**config.mk**
```make
export PLATFORM = ihp-sg13g2
export DESIGN_NAME = led_pattern_ctrl
export DESIGN_NICKNAME = d
export VERILOG_FILES = /design/src/rtl/led_ctrl_pkg.sv /design/src/rtl/step_prescaler.sv /design/src/rtl/led_pattern_ctrl.sv
export SDC_FILE = /design/constraint.sdc
export NUM_CORES = 1
export LEC_CHECK = 0
export ABC_CLOCK_PERIOD_IN_PS = 1200
export BUFFER_PORTS_ARGS = -buffer_cell sg13g2_buf_4
export CAP_MARGIN = 10
export CORE_MARGIN = 18
export CORE_UTILIZATION = 55
export CTS_BUF_LIST = sg13g2_buf_4 sg13g2_buf_8
export CTS_CLUSTER_DIAMETER = 150
export DETAILED_ROUTE_END_ITERATION = 7
export PLACE_DENSITY_LB_ADDON = 0.05
export SYNTH_ARGS = -nofsm -noshare
export SYNTH_HDL_FRONTEND = slang
export SYNTH_SLANG_ARGS = --single-unit
export TNS_END_PERCENT = 20
```
**constraint.sdc**
```tcl
create_clock -name clk -period 1.2 [get_ports clk]
set_input_delay 0.18 -clock clk [delete_from_list [all_inputs] [get_ports clk]]
set_output_delay 0.18 -clock clk [all_outputs]
set_load 0.02 [all_outputs]
```
**src/rtl/led_ctrl_pkg.sv**
```systemverilog
// Shared encodings for the LED pattern sequencer: display modes and FSM states.
package led_ctrl_pkg;

  typedef enum logic [1:0] {
    MODE_LEFT   = 2'b00,
    MODE_RIGHT  = 2'b01,
    MODE_BOUNCE = 2'b10,
    MODE_BLINK  = 2'b11
  } mode_e;

  typedef enum logic {
    ST_IDLE = 1'b0,
    ST_RUN  = 1'b1
  } state_e;

endpackage

```
**src/rtl/step_prescaler.sv**
```systemverilog
// Step pacing counter: emits a one-cycle step pulse every SHIFT_TIME enabled cycles.
module step_prescaler #(
  parameter int SHIFT_TIME = 5
) (
  input  logic clk,
  input  logic rst,
  input  logic clr,
  input  logic en,
  output logic step
);

  localparam int CW = $clog2(SHIFT_TIME + 1);
  localparam logic [CW-1:0] LAST = CW'(SHIFT_TIME - 1);

  logic [CW-1:0] cnt_q, cnt_d;

  assign step = en && (cnt_q == LAST);

  always_comb begin
    cnt_d = cnt_q;
    if (clr) begin
      cnt_d = '0;
    end else if (en) begin
      cnt_d = step ? '0 : cnt_q + 1'b1;
    end
  end

  always_ff @(posedge clk) begin
    if (rst) begin
      cnt_q <= '0;
    end else begin
      cnt_q <= cnt_d;
    end
  end

endmodule

```
**src/rtl/led_pattern_ctrl.sv**
```systemverilog
// LED pattern sequencer: IDLE/RUN control, mode latch, and per-step pattern generation
// for ripple-left, ripple-right, bounce and blink, with a period-complete pulse.
module led_pattern_ctrl
  import led_ctrl_pkg::*;
#(
  parameter int WIDTH      = 8,
  parameter int SHIFT_TIME = 5
) (
  input  logic             clk,
  input  logic             rst,
  input  logic             start,
  input  logic             stop,
  input  logic [1:0]       mode,
  output logic [WIDTH-1:0] led,
  output logic             busy,
  output logic             cycle_done
);

  state_e           state_q, state_d;
  mode_e            mode_q, mode_d;
  logic             dir_q, dir_d;
  logic [WIDTH-1:0] led_q, led_d;
  logic             busy_q, busy_d;
  logic             done_q, done_d;
  logic             clr, en, step;

  function automatic logic [WIDTH-1:0] init_pattern(input mode_e m);
    logic [WIDTH-1:0] p;
    p = '0;
    case (m)
      MODE_RIGHT: p[WIDTH-1] = 1'b1;
      MODE_BLINK: p = '1;
      default:    p[0] = 1'b1;
    endcase
    return p;
  endfunction

  // Prescaler is restarted on the load edge and on stop so every run begins at count 0.
  assign en  = (state_q == ST_RUN) && !stop;
  assign clr = ((state_q == ST_IDLE) && start && !stop) || ((state_q == ST_RUN) && stop);

  step_prescaler #(
    .SHIFT_TIME(SHIFT_TIME)
  ) u_presc (
    .clk (clk),
    .rst (rst),
    .clr (clr),
    .en  (en),
    .step(step)
  );

  always_comb begin
    state_d = state_q;
    mode_d  = mode_q;
    dir_d   = dir_q;
    led_d   = led_q;
    busy_d  = busy_q;
    done_d  = 1'b0;
    case (state_q)
      ST_IDLE: begin
        led_d  = '0;
        busy_d = 1'b0;
        if (start && !stop) begin
          state_d = ST_RUN;
          mode_d  = mode_e'(mode);
          dir_d   = 1'b0;
          busy_d  = 1'b1;
          led_d   = init_pattern(mode_e'(mode));
        end
      end
      ST_RUN: begin
        if (stop) begin
          state_d = ST_IDLE;
          led_d   = '0;
          busy_d  = 1'b0;
        end else if (step) begin
          case (mode_q)
            MODE_LEFT: begin
              led_d  = {led_q[WIDTH-2:0], led_q[WIDTH-1]};
              done_d = led_q[WIDTH-1];
            end
            MODE_RIGHT: begin
              led_d  = {led_q[0], led_q[WIDTH-1:1]};
              done_d = led_q[0];
            end
            MODE_BOUNCE: begin
              // Direction flips on arrival at an end, so the end bit is never held twice.
              if (!dir_q) begin
                led_d = led_q << 1;
                if (led_q[WIDTH-2]) dir_d = 1'b1;
              end else begin
                led_d = led_q >> 1;
                if (led_q[1]) begin
                  dir_d  = 1'b0;
                  done_d = 1'b1;
                end
              end
            end
            default: begin
              led_d  = ~led_q;
              done_d = &(~led_q);
            end
          endcase
        end
      end
      default: state_d = ST_IDLE;
    endcase
  end

  always_ff @(posedge clk) begin
    if (rst) begin
      state_q <= ST_IDLE;
      mode_q  <= MODE_LEFT;
      dir_q   <= 1'b0;
      led_q   <= '0;
      busy_q  <= 1'b0;
      done_q  <= 1'b0;
    end else begin
      state_q <= state_d;
      mode_q  <= mode_d;
      dir_q   <= dir_d;
      led_q   <= led_d;
      busy_q  <= busy_d;
      done_q  <= done_d;
    end
  end

  assign led        = led_q;
  assign busy       = busy_q;
  assign cycle_done = done_q;

endmodule

```
==> impl_metrics.ini, run 1 <==
[min_path]
hp-class = in2reg
holdPathStages = 2

[power]
swShare = 0.185
power.leakage_nw = 88.8
power.density_nw_per_um2 = 475
power_frac_clock = 0.245
worst_ir_drop_vdd_v = 0.00349
internal-power_w = 0.00101
seqPwrFrac = 0.651
p_switching_w = 0.000228
power_frac_comb = 0.104

[timing]
timing.fmax_ghz = 0.920
fin_tns_setup_ps = 0
finalSetupViolCount = 0
hold_viol = 0
tightest_slew_ps = 197
finalMaxSlewViolations = 0
final.min_clock_period_ps = 1090
skew_ps = 6.99
rsz0062_at_grt = no
fin_ws_ps = 113
drv_fanout = 0
hold_slack_ps = 155
min_period_over_period = 0.906
slew_headroom = 0.921

[floorplan]
rows = 16
die_width_um = 99.7
ioPinCount = 16
dieHeight_um = 99.7
fp.dieArea_um2 = 9940
core-area_um2 = 3830
taps = 0
initial_utilization = 0.582

[clocking]
cts.clk_slew.worst_paths_ps = 40
cts_tree = done
clock-sinks = 17
cts_resized = 0
cts_buffers = 5
postCtsSetupRepairBufs = 0
cts-htree-levels = 2
root_buffer = buf_4
hold_buffers = 0
cts_buffer_depth = 2
clock_latency_ps = 190

[setup_path]
worst_r2r_path_depth = 5
path_cells = buf_1 -> a21o_1 -> a21o_1 -> nand3_1 -> a221oi_1
critPathRequiredTime_ps = 1250
critPathSlowestCell = dfrbpq_1
critPathCaptureType = flip-flop
worstSetupPathType = reg2reg
cpMostUsedCell = a21o_1
cp_max_fo = 8
startpoint_type = flip-flop
crit_cells = 5
worstPathArrival_ps = 1140
crit_buf_inv = 1
worst_path_largest_cell_delay_ps = 270
crit_family = compound AO/OA/AOI/OAI gates

[finish]
area_growth_pct = 16.8
multi_input_area_um2 = 1150
utilization = 0.679
seqCellArea_um2 = 833
nFillCells = 202
drive_gt1_frac = 0.186
insertedDiodeCount = 0
nets = 193

[synth]
yosysSeqAreaShare = 0.373
yosys.cell_types.count = 34
synth_area_um2 = 2230
ys_warn_count = 1
synth_seq_cells = 17
synthCells = 149
syn_avg_cell_area_um2 = 15.0

[drt]
num_vias = 1158
drtPass1Iterations = 4
drt-total-wl_um = 4010
ant_nets = 0
wl_metal2_um = 2120
vias_per_cell = 6.16
drtIter0Drc = 143
wl_per_cell_um = 21.3
route.metal3.wl_um = 1710
wl_metal4_um = 179
drcViolationCount = 0

[place]
hpwl_um = 3020
place_congestion = 0.471
pre_cts_ws_ps = 136
port_buffers = 15

[grt]
grtUsageTotal = 0.0642
grt_max_degree = 9
antenna_found_initial = 0
grt_pass1_vias = 1140
gr-total-overflow = 0
grt_pass1_wl_um = 6820

[flow_run]
maxCapViolCount = 0

[outcome]
status = finished clean
==> stage by stage <==
step	instances	area [um2]	power, W
6_report	188	2600	0.00124
3_3_place_gp	180	2510	0.000939
4_1_cts	188	2600	0.00125
2_1_floorplan	165	2350	0.000901
3_5_place_dp	180	2510	0.000940
5_1_grt	188	2600	0.00129
==> cells in the mapped netlist <==
cell type	number	area share
a21o_1	5	0.028
buf_1	1	0.0033
inv_2	1	0.0033
nor2b_2	2	0.011
a21oi_2	2	0.013
nor2b_1	5	0.020
nand2_1	9	0.029
nor3_1	4	0.016
nand2b_2	2	0.013
buf_8	5	0.053
xor2_1	1	0.0065
nor2_1	9	0.029
nor3_2	1	0.0073
nand2b_1	7	0.028
mux2_1	2	0.016
a22oi_1	4	0.019
buf_2	1	0.0041
tiehi	1	0.0033
nand3b_1	5	0.028
a221oi_1	11	0.072
nor2_2	2	0.0098
buf_4	1	0.0065
inv_1	15	0.037
nor4_1	2	0.0098
mux4_1	1	0.017
dfrbpq_1	17	0.37
nand4_1	4	0.020
or2_1	2	0.0081
nand3_1	6	0.024
and4_1	1	0.0065
o21ai_1	9	0.037
a21oi_1	6	0.024
nand2_2	1	0.0049
and2_1	4	0.016
==> cell type report <==
cell class	instances	area share
clock buffers	5	0.0279
clock inverters	3	0.00627
inverters	16	0.0341
multi-input cells	107	0.443
flip-flops and latches	17	0.320
tie cells	17	0.0474
repair buffers	23	0.122
==> placed cells by master, fill, tap and decap left out, types with 4 or more instances in the layout <==
cell,instances
buf_4,21
inv_1,18
dfrbpq_1,17
tiehi,17
a221oi_1,11
nor2_1,9
o21ai_1,9
nand2_1,9
nand2b_1,7
nand3_1,6
a21oi_1,6
nor2b_1,5
nand3b_1,5
a21o_1,5
nor3_1,4
and2_1,4
a22oi_1,4
nand4_1,4
buf_1,4
==> flip-flops by register name, indices dropped and copies added, names as in the netlist <==
name and cells:
state_q 1, u_presc.cnt_q 3, dir_q 1, cycle_done 1, mode_q 2, led 8
busy 1
==> power groups by stage <==
| stage | Sequential [W] | Clock, W | Combinational [W] |
|---|---|---|---|
| after floorplan | 0.000812 | 0 | 0.0000889 |
| after global placement | 0.000813 | 0 | 0.000126 |
| after detailed placement | 0.000813 | 0 | 0.000127 |
| after CTS | 0.000804 | 0.000316 | 0.000128 |
| after global routing | 0.000806 | 0.000343 | 0.000142 |
| final | 0.000804 | 0.000303 | 0.000129 |
==> cells by family (layout without fill, tap and decap cells) <==
group,count (synthesis),after routing,synth area share
and+or+nand+nor,66,66,0.283
buffers and inverters,24,47,0.107
other,1,17,0.00325
xor gates and xnor gates,1,1,0.00651
muxes,3,3,0.0334
AOI/OAI and AO/OA,37,37,0.194
DFF,17,17,0.373
==> per-layer routing <==
| metal | GRT usage | up-vias | part of all wire |
|---|---|---|---|
| Metal5 | 0 | - | 0 |
| Metal1 | - | 606 | - |
| Metal3 | 0.0953 | 35 | 0.43 |
| Metal2 | 0.170 | 517 | 0.53 |
| Metal4 | 0.00101 | 0 | 0.045 |
==> path summary, 6_finish.rpt <==
path / from / end / slack, ps
min reg2reg: busy / busy / 340
max reg2reg: mode_q[1] / led[3] / 110
min: rst / led[5] / 160
max: mode_q[1] / led[3] / 110
Note: power is estimated with default switching activity, not from simulation.
==> inputs of run 2 (changes only) <==
- ABC_CLOCK_PERIOD_IN_PS: 1200 -> 1100
- clock period: 1.2 -> 1.1 ns (I/O delays scaled with it)
==> run 2 against run 1 <==
Against the previous run:
- clock power increased by 8.3%
- setup slack got worse by 3.6 ps
- largest power group unchanged
- first-iteration DRC count fell by 17%
- sequential cell count stayed put
- register-to-register slack about the same
- die area stayed put
- via count increased by 3.8%
- core utilization increased by 0.62 points
- sequential share of layout area is 0.080 points lower
- hold slack got worse by 13 ps
- clock skew fell by 4.0 ps
==> impl_metrics.ini, run 2 (synthesized netlist as in run 1, its figures left out) <==
[clocking]
cts_buffer_depth = 2
clock_latency_ps = 190
cts-htree-levels = 2
cts_tree = done
root_buffer = buf_4
hold_buffers = 0
cts_buffers = 5
clock-sinks = 17
cts.clk_slew.worst_paths_ps = 40

[setup_path]
cp_max_fo = 8
worstSetupPathType = reg2reg
crit_start = u_presc.cnt_q[2]
worstPathArrival_ps = 1030
critPathCaptureType = flip-flop
startpoint_type = flip-flop
worst_r2r_path_depth = 4
timing.rr.end = led[6]
r2r-start = u_presc.cnt_q[2]
regToRegSetupSlack_ps = 110
worstSetupEndpoint = led[6]
critPathRequiredTime_ps = 1140

[grt]
grt_pass1_vias = 1201
gr-total-overflow = 0
grtUsageTotal = 0.0664
grt_pass1_wl_um = 7020
antenna_found_initial = 0
grt_max_degree = 9

[finish]
utilization = 0.686
nets = 199
largest_reg_flops = 8
drive_gt1_frac = 0.180
final_cells = 194
layout_commonest_cell = buf_4
insertedDiodeCount = 0
layout_common_cells = buf_4 (20), inv_1 (18), tiehi (17), dfrbpq_1 (14), buf_1 (13)
area_growth_pct = 17.8

[timing]
slew_headroom = 0.919
skew_ps = 2.95
tightest_slew_ps = 204
timing.fmax_ghz = 1.01
finalSetupViolCount = 0
min_period_over_period = 0.901
final.min_clock_period_ps = 991
fin_ws_ps = 109
rsz0062_at_grt = no
drv_fanout = 0
finalMaxSlewViolations = 0
hold_viol = 0
fin_tns_setup_ps = 0

[drt]
drtIter0Drc = 119
drtPass1Iterations = 4
drt-total-wl_um = 4070
wl_metal2_um = 2100
drcViolationCount = 0
ant_nets = 0
wl_metal4_um = 211
wl_per_cell_um = 21.0
route.metal3.wl_um = 1770
vias_per_cell = 6.20
num_vias = 1202

[power]
worst_ir_drop_vdd_v = 0.00414
power.leakage_nw = 86.4
power.density_nw_per_um2 = 513

[place]
port_buffers = 15
place_congestion = 0.460
pre_cts_ws_ps = 73.4
hpwl_um = 3120
dp.cells = 186

[floorplan]
die_width_um = 99.7
fp.dieArea_um2 = 9940
taps = 0
initial_utilization = 0.582
rows = 16
ioPinCount = 16
dieHeight_um = 99.7
core-area_um2 = 3830

[flow_run]
maxCapViolCount = 0

[min_path]
hp-class = in2reg

[outcome]
status = finished clean
## run 2: cell count changes in the layout (fill, tap and decap cells not counted), sizes merged
| cell | change |
|---|---|
| buf | +6 |
## run 2: timing repair
| item | CTS | global route |
|---|---|---|
| setup buffers | 0 | 0 |
| setup endpoints to repair | 0 | 2 |
| gates resized for setup | 0 | 3 |
## run 2: layer usage
| metal | vias up | track usage | share of wire |
|---|---|---|---|
| Metal1 | 617 | - | - |
| Metal2 | 536 | 0.167 | 0.51 |
| Metal3 | 49 | 0.103 | 0.43 |
| Metal4 | 0 | 0.00404 | 0.052 |
| Metal5 | - | 0 | 0 |
## run 2: layout make-up
| cell class | instances | area (um2) |
|---|---|---|
| multi-input cells | 107 | 1150 |
| clock buffers | 5 | 72.6 |
| fillers | 197 | 1200 |
| inverters | 16 | 88.9 |
| clock inverters | 3 | 16.3 |
| repair buffers | 29 | 336 |
| flip-flops and latches | 17 | 838 |
| tie cells | 17 | 123 |
## run 2: through the flow
| stage | hold WS (ps) | total power (W) | area (um2) |
|---|---|---|---|
| finish | 142 | 0.00135 | 2630 |
| global placement | 322 | 0.00102 | 2530 |
| floorplan | 221 | 0.000983 | 2350 |
| detailed placement | 330 | 0.00102 | 2530 |
| global route | 134 | 0.00141 | 2630 |
| CTS | 134 | 0.00136 | 2620 |
## run 2: worst min path at each step
stage	cells past startpoint	startpoint	slack, ps	to
2_1_floorplan	1	rst	220	led[7]
3_3_place_gp	2	busy	320	busy
3_5_place_dp	2	busy	330	busy
4_1_cts	2	rst	130	led[5]
5_1_grt	2	rst	130	led[5]
6_report	2	rst	140	led[5]
## run 2: critical path, cell delays in order (launching register included)
cell	delay (ps)
dfrbpq_1	210
nor2b_2	160
a21oi_2	170
buf_1	140
a221oi_1	170
## run 2: power breakdown
| part | switching (W) | internal (W) |
|---|---|---|
| sequential | 0.0000191 | 0.000859 |
| combinational | 0.0000750 | 0.0000659 |
| clock | 0.000153 | 0.000175 |
| total | 0.000247 | 0.00110 |
